### src/rtl/fft_loader_pkg.sv
// Shared state encoding, size defaults and address helper for the FFT input loader.
package fft_loader_pkg;

   localparam int DEF_WIDTH = 16;
   localparam int DEF_N_2   = 5;

   typedef enum logic [1:0] {
      FILL      = 2'd0,
      START     = 2'd1,
      WAIT_DONE = 2'd2
   } state_t;

   // Mirrors the low 'bits' bits of v; the result's upper bits are zero.
   function automatic logic [31:0] bit_reverse(input logic [31:0] v, input int bits);
      logic [31:0] r;
      logic [31:0] t;
      r = '0;
      t = v;
      for (int i = 0; i < 32; i++) begin
         if (i < bits) begin
            r = {r[30:0], t[0]};
            t = t >> 1;
         end
      end
      return r;
   endfunction

endpackage

### src/rtl/fft_loader_hann_lut.sv
// Hann window coefficient ROM, unsigned Q0.width, one-cycle registered read.
module hann_lut import fft_loader_pkg::*; #(
   parameter int width = DEF_WIDTH,
   parameter int N_2   = DEF_N_2
) (
   input  logic             clk,
   input  logic [N_2-1:0]   idx,
   output logic [width-1:0] out
);

   localparam int  N     = 2 ** N_2;
   localparam real PI    = 3.14159265358979323846;
   localparam int  C_MAX = (1 << width) - 1;

   // The peak value 1.0 is not representable in Q0.width, so it clamps to all-ones.
   function automatic logic [width-1:0] hann_val(input int n);
      real v;
      int  c;
      v = 0.5 * (1.0 - $cos(2.0 * PI * n / N)) * (2.0 ** width);
      c = $rtoi(v + 0.5);
      if (c > C_MAX) c = C_MAX;
      return width'(c);
   endfunction

   logic [width-1:0] rom [N];

   for (genvar i = 0; i < N; i++) begin : g_rom
      localparam logic [width-1:0] COEF = hann_val(i);
      assign rom[i] = COEF;
   end

   logic [width-1:0] out_q;

   always_ff @(posedge clk) begin
      out_q <= rom[idx];
   end

   assign out = out_q;

endmodule

### src/rtl/fft_loader.sv
// Loads windowed audio samples into FFT RAM in bit-reversed order, then hands off to the FFT.
// Define FFT_LOADER_HANN_WINDOW_EN to apply the Hann window; otherwise the window is rectangular.
module fft_loader import fft_loader_pkg::*; #(
   parameter int width = DEF_WIDTH,
   parameter int N_2   = DEF_N_2
) (
   input  logic               clk,
   input  logic               reset,
   input  logic [23:0]        sample_in,
   input  logic               sample_valid,
   input  logic               fft_ready,
   input  logic               fft_done,
   output logic               we,
   output logic [N_2-1:0]     adr,
   output logic [2*width-1:0] wd,
   output logic               fft_start,
   output logic               overrun
);

   localparam logic [N_2-1:0] K_LAST = '1;

   state_t                  state_q, state_d;
   logic [N_2-1:0]          k_q, k_d;
   logic                    overrun_q, overrun_d;
   logic                    accept;

   logic                    vld_p0_q, vld_p0_d;
   logic signed [width-1:0] samp_p0_q, samp_p0_d;
   logic [N_2-1:0]          adr_p0_q, adr_p0_d;
   logic signed [width-1:0] real_p0;

   logic                    we_q, we_d;
   logic [N_2-1:0]          adr_q, adr_d;
   logic [2*width-1:0]      wd_q, wd_d;

   always_comb begin
      state_d   = state_q;
      k_d       = k_q;
      overrun_d = overrun_q;
      accept    = 1'b0;
      fft_start = 1'b0;
      unique case (state_q)
         FILL: begin
            if (sample_valid) begin
               accept = 1'b1;
               // k parks at N-1; it only returns to 0 once the FFT has released the RAM
               if (k_q == K_LAST) state_d = START;
               else               k_d     = k_q + 1'b1;
            end
         end
         START: begin
            if (fft_ready && !vld_p0_q && !we_q) begin
               fft_start = 1'b1;
               state_d   = WAIT_DONE;
            end
         end
         WAIT_DONE: begin
            if (fft_done) begin
               state_d = FILL;
               k_d     = '0;
            end
         end
         default: state_d = FILL;
      endcase
      if (sample_valid && (state_q != FILL)) overrun_d = 1'b1;
   end

   // Stage p0: capture sample and write address; the LUT read runs in parallel
   always_comb begin
      vld_p0_d  = accept;
      samp_p0_d = sample_in[23 -: width];
      adr_p0_d  = N_2'(bit_reverse(32'(k_q), N_2));
   end

`ifdef FFT_LOADER_HANN_WINDOW_EN
   logic [width-1:0] coef_p0;

   hann_lut #(.width(width), .N_2(N_2)) u_hann_lut (
      .clk (clk),
      .idx (k_q),
      .out (coef_p0)
   );

   function automatic logic signed [width-1:0] window_mult(
      input logic signed [width-1:0] s,
      input logic        [width-1:0] c
   );
      logic signed [2*width-1:0] p;
      p = $signed({{width{s[width-1]}}, s}) * $signed({{width{1'b0}}, c});
      return width'(p >>> width);
   endfunction

   assign real_p0 = window_mult(samp_p0_q, coef_p0);
`else
   assign real_p0 = samp_p0_q;
`endif

   // Stage p1: windowed product lands in the RAM write port registers
   always_comb begin
      we_d  = vld_p0_q;
      adr_d = adr_q;
      wd_d  = wd_q;
      if (vld_p0_q) begin
         adr_d = adr_p0_q;
         wd_d  = {real_p0, {width{1'b0}}};
      end
   end

   always_ff @(posedge clk) begin
      if (reset) begin
         state_q   <= FILL;
         k_q       <= '0;
         overrun_q <= 1'b0;
         vld_p0_q  <= 1'b0;
         we_q      <= 1'b0;
         adr_q     <= '0;
         wd_q      <= '0;
      end else begin
         state_q   <= state_d;
         k_q       <= k_d;
         overrun_q <= overrun_d;
         vld_p0_q  <= vld_p0_d;
         we_q      <= we_d;
         adr_q     <= adr_d;
         wd_q      <= wd_d;
      end
   end

   always_ff @(posedge clk) begin
      samp_p0_q <= samp_p0_d;
      adr_p0_q  <= adr_p0_d;
   end

   assign we      = we_q;
   assign adr     = adr_q;
   assign wd      = wd_q;
   assign overrun = overrun_q;

endmodule

### config.mk
export PLATFORM = asap7
export DESIGN_NAME = fft_loader
export DESIGN_NICKNAME = d
export VERILOG_FILES = /design/src/rtl/fft_loader_pkg.sv /design/src/rtl/fft_loader_hann_lut.sv /design/src/rtl/fft_loader.sv
export SDC_FILE = /design/constraint.sdc
export NUM_CORES = 1
export LEC_CHECK = 0
export ABC_AREA = 1
export CORE_MARGIN = 1
export CORE_UTILIZATION = 60
export CORNER = BC
export DETAILED_ROUTE_END_ITERATION = 10
export DONT_BUFFER_PORTS = 1
export GPL_TIMING_DRIVEN = 0
export PLACE_DENSITY = 0.89
export SLEW_MARGIN = 20
export SYNTH_ARGS = -nofsm -noshare
export SYNTH_HDL_FRONTEND = slang
export SYNTH_HIERARCHICAL = 1
export SYNTH_MINIMUM_KEEP_SIZE = 0
export SYNTH_SLANG_ARGS = --single-unit
### constraint.sdc
# times in ps, capacitances in fF
create_clock -name clk -period 270 [get_ports clk]
set_input_delay 54 -clock clk [delete_from_list [all_inputs] [get_ports clk]]
set_output_delay 54 -clock clk [all_outputs]
set_load 2 [all_outputs]
==> run summary, run 1 <==
The sort of element at the end of the critical path is a primary output. For this run, asynchronously set or reset flops after synthesis account for 0%. The worst path buffer plus inverter count was 1; the max-slew violation total from the final report was 0. Max-cap violations in this run came to 0. The flow ran to the end, and the final reports show no timing, DRC or antenna violations. Entering global routing, the biggest net connects 17 pins. Synthesis produced a netlist whose cell count is 223. The count of nets left with antenna violations once routing finished came out at 0. The longest clock path from root to sink contains 2 buffers.

The total of flip-flops plus latches after synthesis works out to 52. Detailed routing placed a total of 48 um of wire on M4. The tools report the capture instance of the worst register-to-register path as state_q[0]$_SDFFE_PP0P_.

For the total count of hold-check failures in the final report, the log shows 0. The total leakage power came out at 19.59 nW. The clock buffer count from CTS is 5, and the post-layout instance count excluding filler cells is 312. After synthesis, the netlist uses 25 different library cells. The share of final-layout standard cells stronger than drive strength 1 was 32.44%; the arrival time reported for the critical path endpoint was 153 ps. After detailed placement, the design holds a cell count of 288. The cell sitting at the root of the clock tree is a BUFx2.

Power spread over the standard cell area amounts to 17080 nW/um2. The type of the worst setup path was register to primary output. For the area of the die, the log shows 81.00 um2. The final HPWL from detailed placement was 335.5 um. The total vias in the final route was 1730.

Leaving out fill and tap cells, the most frequent cells in the layout are DFFHQNx1 (52), INVx1 (51), BUFx2 (44), NAND2x1 (34), OA211x2 (21). In this run the most critical hold path is launched from sample_in[20]. The logs give 1724 for the number of global-route vias before repair and 0 for the antenna diode instance count. The post-detailed-route DRC marker count was 0.

The tools report the share of the core filled with cells as 71.60%. The total overflow left after global routing is 0. The tightest hold path in the finished design has a slack of 6.759 ps. The final layout contains 290 nets.

Number of port buffers: 0. The minimum setup slack among reg-to-reg paths was 113 ps; the violation count after the first detailed-routing iteration was 39. Cell count of the worst hold path: 1.

The logs give 42 ps for the clock insertion delay at the later pin of the skew report and 62.54% for the effective utilization at floorplan. For this run, the total global-route usage over all layers was measured as 7.220%. The final clock period utilization by the worst path is 76.76%. Based on the critical path, the design can be clocked at up to 4825 MHz. The run gives 3 as the number of detailed-route iterations in the first pass. Adding up every negative setup slack in the final design gives 0 ps.

The maximum fanout count along the critical path is 4. The critical path goes through INVx2, AND3x1. In this run the vertical extent of the chip is 9 um.

Classification of the worst-slack hold path: primary input to register. The average cell area after synthesis came out at 0.1319 um2. The floorplan has 25 rows. The run gives 0 as the setup fix buffers added after clock tree synthesis. The final setup skew was 4.360 ps; the required time at the worst-slack endpoint was 216 ps. Slowest cell on the critical path: DFFHQNx1. TritonCTS built the clock tree. The count of boundary I/O pins is 69, and the fraction of the yosys area taken by sequential cells is 51.56%. For the routed length on M3, the log shows 214 um. Measured along the x axis, the die boundary spans 9 um. At the placement stage, the worst setup path has a slack of 108.1 ps.

The Yosys step of the flow raised 32 warnings. The worst voltage drop across the vdd grid is 0.004242 V, and the netlist area before placement is 29.41 um2. Setup repair after global routing left no endpoint under its margin. Dividing the detail-routed wire length by the instance count gives 1.420 um. The shortest clock period the worst path allows after layout is 207.2 ps. The post-cts gate resize count is 0, and the length in cells of the worst reg-to-reg path is 6. The most used flip-flop cell after synthesis is DFFHQNx1.

CTS built an H-tree with a depth of 2. The first global-routing pass estimated 720 um of wire. After clock tree synthesis, the clock-pin slew on the worst setup and hold paths is 36 ps. Transition time of the tightest slew-check pin: 56.17 ps. Setup violations remaining at the end of the flow were counted as 0. The largest single stage delay on the critical path is 62 ps. The clock sink total is 52. The worst register-to-register path begins at state_q[0]$_SDFFE_PP0P_. For this block, wires on M2 add up to 144 um. For the post-layout worst setup margin, the log shows 62.76 ps. In this design, the largest share of critical-path delay is due to flip-flops. The most frequent standard cell in the layout excluding fill and tap cells was DFFHQNx1. The category of the worst setup path launch point is a register. The endpoint of the worst hold path was real_p0[12]$_DFF_P_.

The worst pin sits at a relative slew slack of 82.45%. The area of the core is 47.02 um2. From synthesis to final layout, the design area changed by 14.48%. After detailed routing, the total wire length is 443 um. At the end of routability-driven placement, the weighted congestion stood at 0.4974.

Dividing the detail-routed via count by the number of cells gives 5.545.
## metrics by stage
stage	cell area, um2	total power, mW
CTS	33.67	0.5756
finish	33.67	0.5751
global placement	31.52	0.4009
detailed placement	31.52	0.4023
global route	33.67	0.5888
floorplan	30.06	0.3959
## state kept, by name, indices dropped and copies added, names as in the netlist
signal    count
real_p0      16
wd           16
adr           5
adr_p0_q      5
k_q           5
state_q       2
overrun       1
vld_p0_q      1
we            1
## metal layers
metal | GRT usage (%) | part of all wire, %
M7 | 0 | 0
M6 | 0 | 0
M5 | 3.381 | 7.9
M4 | 3.802 | 11
M3 | 15.05 | 48
M2 | 13.13 | 33
## kinds of logic after synthesis
group	Yosys count	share of synthesized area [%]
AOI/OAI and AO/OA	36	13.88
buffers and inverters	80	15.57
and+or+nand+nor	53	18.29
other	1	0.1487
DFF	52	51.56
xor gates and xnor gates	1	0.5454
## worst max-delay path by stage
stage                            start             endpoint  slack, ps  cells after the start
4_1_cts        state_q[0]$_SDFFE_PP0P_            fft_start         62                      2
3_5_place_dp                     reset  wd[26]$_SDFFE_PP0P_        108                      4
6_report       state_q[0]$_SDFFE_PP0P_            fft_start         63                      2
2_1_floorplan  state_q[0]$_SDFFE_PP0P_            fft_start        118                      2
3_3_place_gp                     reset  wd[26]$_SDFFE_PP0P_        109                      4
5_1_grt        state_q[0]$_SDFFE_PP0P_            fft_start         58                      2
## power breakdown
part | total, mW | internal, mW | switching, mW
combinational | 0.0788 | 0.0355 | 0.0433
sequential | 0.319 | 0.307 | 0.0119
clock | 0.177 | 0.0830 | 0.0944
## cells in the mapped netlist (2+ instances only)
library cell  count  area, um2
OA211x2          21      2.449
AO21x1            3     0.2624
NAND3x2           2     0.5832
NAND2x1          34      2.974
INVx1            51      2.231
AND3x1            3     0.2624
OAI21x1           3     0.3499
INVx2             2     0.1166
AOI21x1           7     0.8165
NOR2x1            5     0.4374
NOR2x2            2     0.2916
NAND3x1           2     0.3208
BUFx3             2     0.1750
OA21x2            2     0.2041
BUFx2            22      1.604
AND2x2            2     0.1750
DFFHQNx1         52      15.16
## final cells by class
type | count | area, um2
inverter | 55 | 2.537
timing repair buffer | 16 | 1.166
sequential | 52 | 15.16
clock inverter | 1 | 0.1021
multi-input combinational | 90 | 9.623
clock buffer | 7 | 0.8748
tie | 16 | 0.6998
buffer | 25 | 2.041
tap | 50 | 1.458
fill | 220 | 13.36
## worst reg2reg max path, stage delays in order, from the launching register on
cell and delay [ps]:
DFFHQNx1 64, INVx2 19, NOR2x2 17, NAND2x1 11
OA21x2 16, AND2x2 16, AOI21x1 8
## what timing repair did
action,4_1_cts,5_1_grt
endpoints found under the hold margin,16,0
hold buffers,16,0
setup endpoints to repair,0,0
No activity file was read; power rests on OpenSTA's default activity.
==> inputs of run 2 (changes only) <==
- CORE_UTILIZATION: 60 -> 55
- PLACE_DENSITY: 0.89 -> 0.87
- clock period: 270 -> 170 ps (I/O delays scaled with it)
==> run 2 against run 1 <==
Clock power rose by 32%; clock skew fell by 0.18 ps; utilization fell by 0.13 points; via count rose by 4.3%; sequential power rose by 58%; register-to-register slack got worse by 100 ps; design area rose by 7.8%; setup slack got worse by 58 ps; critical path type unchanged; largest cell class unchanged.
==> run summary, run 2 (synthesis gave the netlist of run 1 again) <==
The share of total power in the clock network was 26.4% (-4.4 points); the count of boundary I/O pins was 69 (unchanged). The worst setup path is launched from a register. The worst voltage drop across the vdd grid came out at 0.006285 V (+48%). The overall power of the completed layout came out at 0.8856 mW (+54%). The share of final-layout standard cells stronger than drive strength 1 is 41.41% (+9.0 points), and the number of port buffers is 0 (unchanged).

Final-report setup violation count: 0 (unchanged). The die height was 9.312 um (+3.5%); the number of global-route vias before repair was 1702 (-1.3%). The net switching share of the total power works out to 26.56% (+0.55 points). For the max-cap check violation count, the log shows 0 (unchanged). For the wire length after detailed routing, the log shows 464 um (+4.7%).

The run gives 4.180 ps (-0.1806 ps) as the final setup skew. Mean routed wirelength per cell: 1.330 um (-6.4%). Leaving out fill and tap cells, the most frequent cell in the layout is BUFx2.

The area of the core was 50.80 um2 (+8.0%). The maximum level of the CTS H-tree was 2 (unchanged); the required time at the worst-slack endpoint was 136 ps (-80 ps). The logs give 249 (+13%) for the number of filler instances in the final layout and 86.47% (+4.0 points) for the relative max-transition margin. The pre-CTS worst setup slack came out at 11.56 ps (-96.58 ps). The tools report the clock buffer count from CTS as 5 (unchanged).

The run gives 0.4943 (-0.62%) as the placer congestion estimate. The ratio of total power to cell area came out at 24400 nW/um2 (+43%). The tightest min-delay check is of the primary input to register type. The clock insertion delay at the later pin of the skew report was 42 ps (about the same).

The total grt overflow came out at 0 (unchanged). Setup repair after global routing left no endpoint under its margin. The max-slew violation total from the final report was 0 (unchanged).

For the total leakage power, the log shows 21.18 nW (+8.1%). The flow ran to the end, and the final reports show no timing, DRC or antenna violations. The transition time of the tightest slew-check pin is 43.31 ps (-12.87 ps). The area of the die is 86.71 um2 (+7.1%). The violation count after the first detailed-routing iteration came out at 18 (-54%). The maximum fanout count along the critical path was 6 (+2); the clock sink total was 52 (unchanged).

The tools report the number of nets in the layout as 325 (+12%). The internal power component is 0.6504 mW (+53%), and the layout overhead on the synthesized area is 23.45%. The switching power of the nets was 0.2352 mW (+57%); the largest buffer count on any clock path was 2 (unchanged). The type of the worst setup path is register to primary output. For the finished layout, the period the worst path requires is 164.9 ps.

For the maximum number of pins on one net before global-route repair, the log shows 16 (-1). The total vias in the final route was 1804 (+4.3%). Based on the critical path, the design can be clocked at up to 6065 MHz. The clock-pin slew on the worst setup and hold paths was 33 ps (-3 ps); the share of total power in sequential cells was 57.1% (+1.7 points). The total area of multi-input combinational cells was 9.856 um2 (+2.4%). The horizontal die dimension is 9.312 um (+3.5%). The tree is rooted in a BUFx2. The post-layout worst setup margin came out at 5.110 ps (-57.65 ps). Number of nets with antenna violations after detailed routing: 0 (unchanged).

For the arrival time reported for the critical path endpoint, the log shows 131 ps (-22 ps). The total routing resource utilization after global routing is 6.517% (-0.70 points). The final clock period utilization by the worst path is 96.99%. The wire length of the first global-routing pass is 721 um (+0.14%).

The run gives 0 (unchanged) as the antenna diode instance count. The sequential cell area came out at 15.18 um2 (about the same). TritonCTS built the clock tree. The run gives 321.3 um (-4.2%) as the final HPWL from detailed placement. Total count of hold-check failures in the final report: 0 (unchanged). The library cells used most frequently in the layout, excluding fill and tap cells, are BUFx2 (78), INVx1 (51), DFFHQNx1 (51), NAND2x1 (34), OA211x2 (21). The detailed-route vias per instance was 5.169 (-6.8%). The worst setup path is captured at a primary output. The placement row count was 26 (+4.0%); the number of detailed-route iterations in the first pass was 2 (-1). The tools report the effective utilization at floorplan as 57.89% (-4.7 points). The logs give 0 (unchanged) for the post-detailed-route DRC marker count and 16.5% (+2.8 points) for the relative contribution of combinational cells to total power.
-- run 2: changes by cell type in the layout (fill, tap and decap cells not counted) --
cell      before  now
AND3x4         0    2
BUFx24         1    0
AND3x1         3    1
INVx5          2    1
BUFx12         0    1
INVx3          0    1
BUFx2         44   78
DFFHQNx2       0    1
DFFHQNx1      52   51
BUFx3          2    3
-- run 2: repair_timing --
action | 4_1_cts | 5_1_grt
setup endpoints to repair | 1 | 1
hold endpoints to repair | 20 | 13
hold buffers | 37 | 13
setup buffers | 2 | 0
pin swaps | 0 | 0
gates resized for setup | 4 | 0
-- run 2: path summary, 6_finish.rpt --
check | start | to | slack, ps | cells after the start
worst min register to register | k_q[4]$_SDFFE_PP0P_ | adr_p0_q[0]$_DFF_P_ | 43 | 1
worst min-delay path | sample_in[10] | real_p0[2]$_DFF_P_ | 2 | 2
worst max register to register | state_q[0]$_SDFFE_PP0P_ | k_q[2]$_SDFFE_PP0P_ | 13 | 7
worst max-delay path | state_q[1]$_SDFFE_PP0P_ | fft_start | 5 | 2
-- run 2: final cells by class --
cell class                      count  area share (%)
Sequential cell                    52           41.81
Buffer                             24           5.382
Clock inverter                      1          0.2008
Inverter                           55           6.988
Multi-Input combinational cell     90           27.15
Tap cell                           52           4.177
Tie cell                           16           1.928
Clock buffer                        7           1.847
Timing Repair Buffer               52           10.52
-- run 2: through the flow --
stage	util, %	hold WS (ps)	setup TNS, ps	area (um2)	std cells
after floorplan	-	24.80	0	30.06	238
after detailed placement	62.17	24.84	0	31.58	290
after CTS	69.78	0.1652	-0.3444	35.44	337
final	71.47	2.280	0	36.30	349
after global placement	62.17	24.84	0	31.58	290
after global routing	71.47	0.5930	0	36.30	349
-- run 2: power by group through the flow --
stage / Combinational (mW) / Clock [mW] / Sequential (mW)
finish: 0.146 / 0.234 / 0.505
global route: 0.154 / 0.245 / 0.507
CTS: 0.140 / 0.236 / 0.505
detailed placement: 0.115 / 0 / 0.523
global placement: 0.115 / 0 / 0.522
floorplan: 0.107 / 0 / 0.521
-- run 2: worst max-delay path, stage by stage (launching register included) --
cell and delay [ps]:
DFFHQNx1 48, BUFx12f 18, AND3x4 22
-- run 2: layer usage --
layer	routed length, um	global-route usage, %	share of wire [%]	vias up
M1	-	-	-	781
M2	175	13.04	38	881
M3	223	12.81	48	101
M4	35	3.094	7.5	41
M5	30	3.084	6.5	0
M6	0	0	0	0
M7	0	0	0	-
==> inputs of run 3 (changes only) <==
- ABC_AREA: 1 -> not set
==> run 3 against run 2 <==
The run now ends with negative setup slack unresolved; area after synthesis is 6.4% lower; non-clock buffer count up 2; register-to-register slack got worse by 11 ps; synthesized cell count shrank 6.3%; clock skew increased by 0.089 ps; global-route usage rose by 1.4 points; design area decreased by 5.5%; largest power group unchanged; highest routed layer unchanged.
==> run summary, run 3 <==
Die height: 9.074 um (-2.6%). The tools report the placer congestion estimate as 0.4906 (-0.75%). Worst voltage drop across the vdd grid: 0.008148 V (+30%). The capture instance of the worst register-to-register path was k_q[3]$_SDFFE_PP0P_. The M3 routing resource usage after global routing came out at 17.12% (+4.3 points).

The checks that failed: negative setup slack. The run gives -11.26 ps (-11.26 ps) as the setup total negative slack. The share of the core filled with cells is 72.37% (+0.90 points). The total count of hold-check failures in the final report is 0 (unchanged). The final HPWL from detailed placement was 321.5 um (about the same). The tools report the maximum level of the CTS H-tree as 2 (unchanged). The horizontal die dimension was 9.074 um (-2.6%); the mean routed wirelength per cell was 1.481 um (+11%). The run finished, with violations left. In the post-synthesis netlist, the cell with the most instances is INVx1. The run gives 0 (unchanged) as the total grt overflow. The proportion of netlist area held by the largest area contributor is 55.08% (+3.5 points), and the effective utilization at floorplan is 58.09% (+0.20 points). After global routing, the most crowded layer is M3. The number of distinct library cells after synthesis is 23 (-8.0%), and the minimum setup slack among reg-to-reg paths is 2 ps (-11 ps). Length of routed M4 wiring: 54 um (+54%). The detailed-route vias per instance was 5.382 (+4.1%); the total routing resource utilization after global routing was 7.939% (+1.4 points).

The run gives 19.51 nW (-7.9%) as the total leakage power. The type of the worst setup path is register to primary output. The area of the core was 47.39 um2 (-6.7%); the final clock period utilization by the worst path was 106.6% (+9.6 points).

The share of flip-flops with an asynchronous set or reset came out at 0% (unchanged). Global-route M4 utilization: 4.757% (+1.7 points). The number of nets in the layout was 313 (-3.7%); the yosys synthesis warning count was 32 (unchanged). The run gives 154 um (-12%) as the detailed-routing wirelength on M2.

The tools report the clock insertion delay at the later pin of the skew report as 43 ps (about the same). The run gives 5517 MHz (-9.0%) as the maximum clock rate. The number of standard cells after synthesis is 209 (-6.3%). The most used flip-flop cell after synthesis is DFFHQNx1.

Leaving out fill and tap cells, the most frequent cells in the layout are BUFx2 (78), INVx1 (52), DFFHQNx1 (52), NAND2x1 (23), OA211x2 (21). The M2 demand-to-capacity share in global routing is 13.45% (+0.41 points), and the post-detailed-route DRC marker count is 0 (unchanged). The logs give 1 (+1) for the final-report setup violation count and 4.269 ps (+0.08882 ps) for the final setup skew. The most frequent standard cell in the layout excluding fill and tap cells is BUFx2. The slowest cell on the critical path is DFFHQNx1.

The number of nets with antenna violations after detailed routing is 0 (unchanged), and the transition time of the tightest slew-check pin is 42.39 ps (-0.9137 ps). The area growth from synthesis to layout is 24.58%. The tools report the clock sink total as 52 (unchanged). The tools report the count of boundary I/O pins as 69 (unchanged). The run gives -11.26 ps (-16.37 ps) as the post-layout worst setup margin.

The path with the worst hold slack has its endpoint at overrun$_SDFFE_PP0P_. For the number of filler instances in the final layout, the log shows 241 (-3.2%). The tools report the violation count after the first detailed-routing iteration as 34 (+16). The tools report the clock buffer count from CTS as 5 (unchanged).

The netlist area before placement is 27.53 um2 (-6.4%), and the number of port buffers is 0 (unchanged). The tools report the largest buffer count on any clock path as 2 (unchanged). The share of final-layout standard cells stronger than drive strength 1 works out to 41.40% (about the same). The routed length on M3 came out at 260 um (+17%). Setup repair after global routing could not meet its margin everywhere. Delay of the slowest cell on the worst path: 43 ps (-5 ps).

The tools report the number of detailed-route iterations in the first pass as 2 (unchanged). The tools report the area of the die as 82.34 um2 (-5.0%). The length in cells of the worst reg-to-reg path came out at 4 (-3). The sort of element at the end of the critical path is a primary output. The total vias in the final route came out at 1803 (-0.055%). The run gives 0 (unchanged) as the antenna diode instance count. Clock-pin slew on the worst setup and hold paths: 33 ps (about the same). The total of flip-flops plus latches after synthesis is 52 (unchanged), and the wire length of the first global-routing pass is 782 um (+8.5%). The maximum number of pins on one net before global-route repair came out at 17 (+1). After synthesis, the cell types taking the most area are DFFHQNx1 (55%), OA211x2 (8.9%), INVx1 (8.4%). The ratio of total power to cell area came out at 23740 nW/um2 (-2.7%). The number of global-route vias before repair was 1803 (+5.9%); the average cell area after synthesis was 0.1317 um2 (-0.13%). The max-slew violation total from the final report is 0 (unchanged). The biggest area contributor in the post-synthesis netlist is DFFHQNx1. The wire length after detailed routing is 496 um (+6.9%), and the maximum fanout count along the critical path is 7 (+1). Fraction of the yosys area taken by sequential cells: 55.08% (+3.5 points).

The arrival time reported for the critical path endpoint was 147 ps (+16 ps). The beginning of the worst register-to-register path was k_q[1]$_SDFFE_PP0P_. The startpoint identified for the worst hold timing path is sample_valid. Traced cell by cell, the critical path runs through BUFx6f, AND4x1, AND2x2. The commonest cells after synthesis are INVx1 (53), DFFHQNx1 (52), BUFx2 (24). The relative max-transition margin was 86.75% (+0.29 points). The required time at the worst-slack endpoint was 136 ps (about the same).

The cell count of the worst hold path works out to 3 (+1). The run gives 25 (-3.8%) as the placement row count. TritonCTS built the clock tree. The shortest clock period the worst path allows after layout is 181.3 ps (+16.37 ps). The buffer cell driving the clock tree root was BUFx2.

In this run the worst hold path is classified as primary input to register. Max-cap check violation count: 0 (unchanged). STA classifies the critical path startpoint as a register.
[run 3: logic make-up after synthesis]
| family | after synthesis | share of synthesized area, % |
|---|---|---|
| buf+inv | 79 | 15.31 |
| other cells | 1 | 0.1589 |
| flops | 52 | 55.08 |
| compound gates | 35 | 14.99 |
| simple gates | 42 | 14.46 |
[run 3: worst max-delay path by stage]
stage                                        from             endpoint  slack (ps)  depth (start not counted)
after floorplan               k_q[1]$_SDFFE_PP0P_  k_q[1]$_SDFFE_PP0P_          12                          4
after global placement        k_q[1]$_SDFFE_PP0P_  k_q[1]$_SDFFE_PP0P_           7                          4
after detailed placement      k_q[1]$_SDFFE_PP0P_  k_q[1]$_SDFFE_PP0P_           5                          4
after CTS                 state_q[0]$_SDFFE_PP0P_            fft_start         -15                          4
after global routing          vld_p0_q$_SDFF_PP0_            fft_start         -18                          3
final                         vld_p0_q$_SDFF_PP0_            fft_start         -11                          3
[run 3: final cells by class]
class / count / area [um2] / area share, %
clock inverter: 2 / 0.1895 / 0.5527
tap: 50 / 1.458 / 4.252
inverter: 54 / 2.406 / 7.015
multi-input combinational: 77 / 8.106 / 23.64
tie: 16 / 0.6998 / 2.041
clock buffer: 6 / 0.4374 / 1.276
buffer: 24 / 1.823 / 5.315
sequential: 52 / 15.16 / 44.22
timing repair buffer: 54 / 4.010 / 11.69
[run 3: repair_timing]
action | 4_1_cts | 5_1_grt
pin swaps | 1 | 1
endpoints found under the hold margin | 17 | 0
hold buffers | 49 | 0
resized for setup | 4 | 1
endpoints found under the setup margin | 1 | 1
setup buffers | 2 | 3
[run 3: critical path, delay by kind of cell (launching register included)]
family,cells,cell delay [ps]
buffers and inverters,1,16
AND/OR/NAND/NOR,2,45
flip-flops,1,43
[run 3: where the power goes]
group / total (mW) / switching (mW) / internal [mW] / leakage [nW]
registers: 0.495 / 0.0147 / 0.480 / 8.26
clock network: 0.208 / 0.150 / 0.0576 / 0.408
logic: 0.112 / 0.0545 / 0.0572 / 10.8
[run 3: per-stage QoR]
step                      hold WS [ps]  cells  worst slack, ps  power, mW  area, um2
after global placement           24.84    274            6.544     0.5914      29.64
final                            2.671    335           -11.26     0.8141      34.29
after floorplan                  24.80    224            11.61     0.5849      28.18
after detailed placement         24.84    274            4.814     0.5931      29.64
after CTS                        2.126    333           -15.20     0.8113      34.12
after global routing            0.8809    335           -18.06     0.8345      34.29
[run 3: per-layer routing]
| metal | vias to the layer above | part of all wire [%] |
|---|---|---|
| M7 | - | 0 |
| M6 | 0 | 0 |
| M2 | 917 | 31 |
| M3 | 87 | 52 |
| M1 | 763 | - |
| M4 | 36 | 11 |
| M5 | 0 | 5.4 |
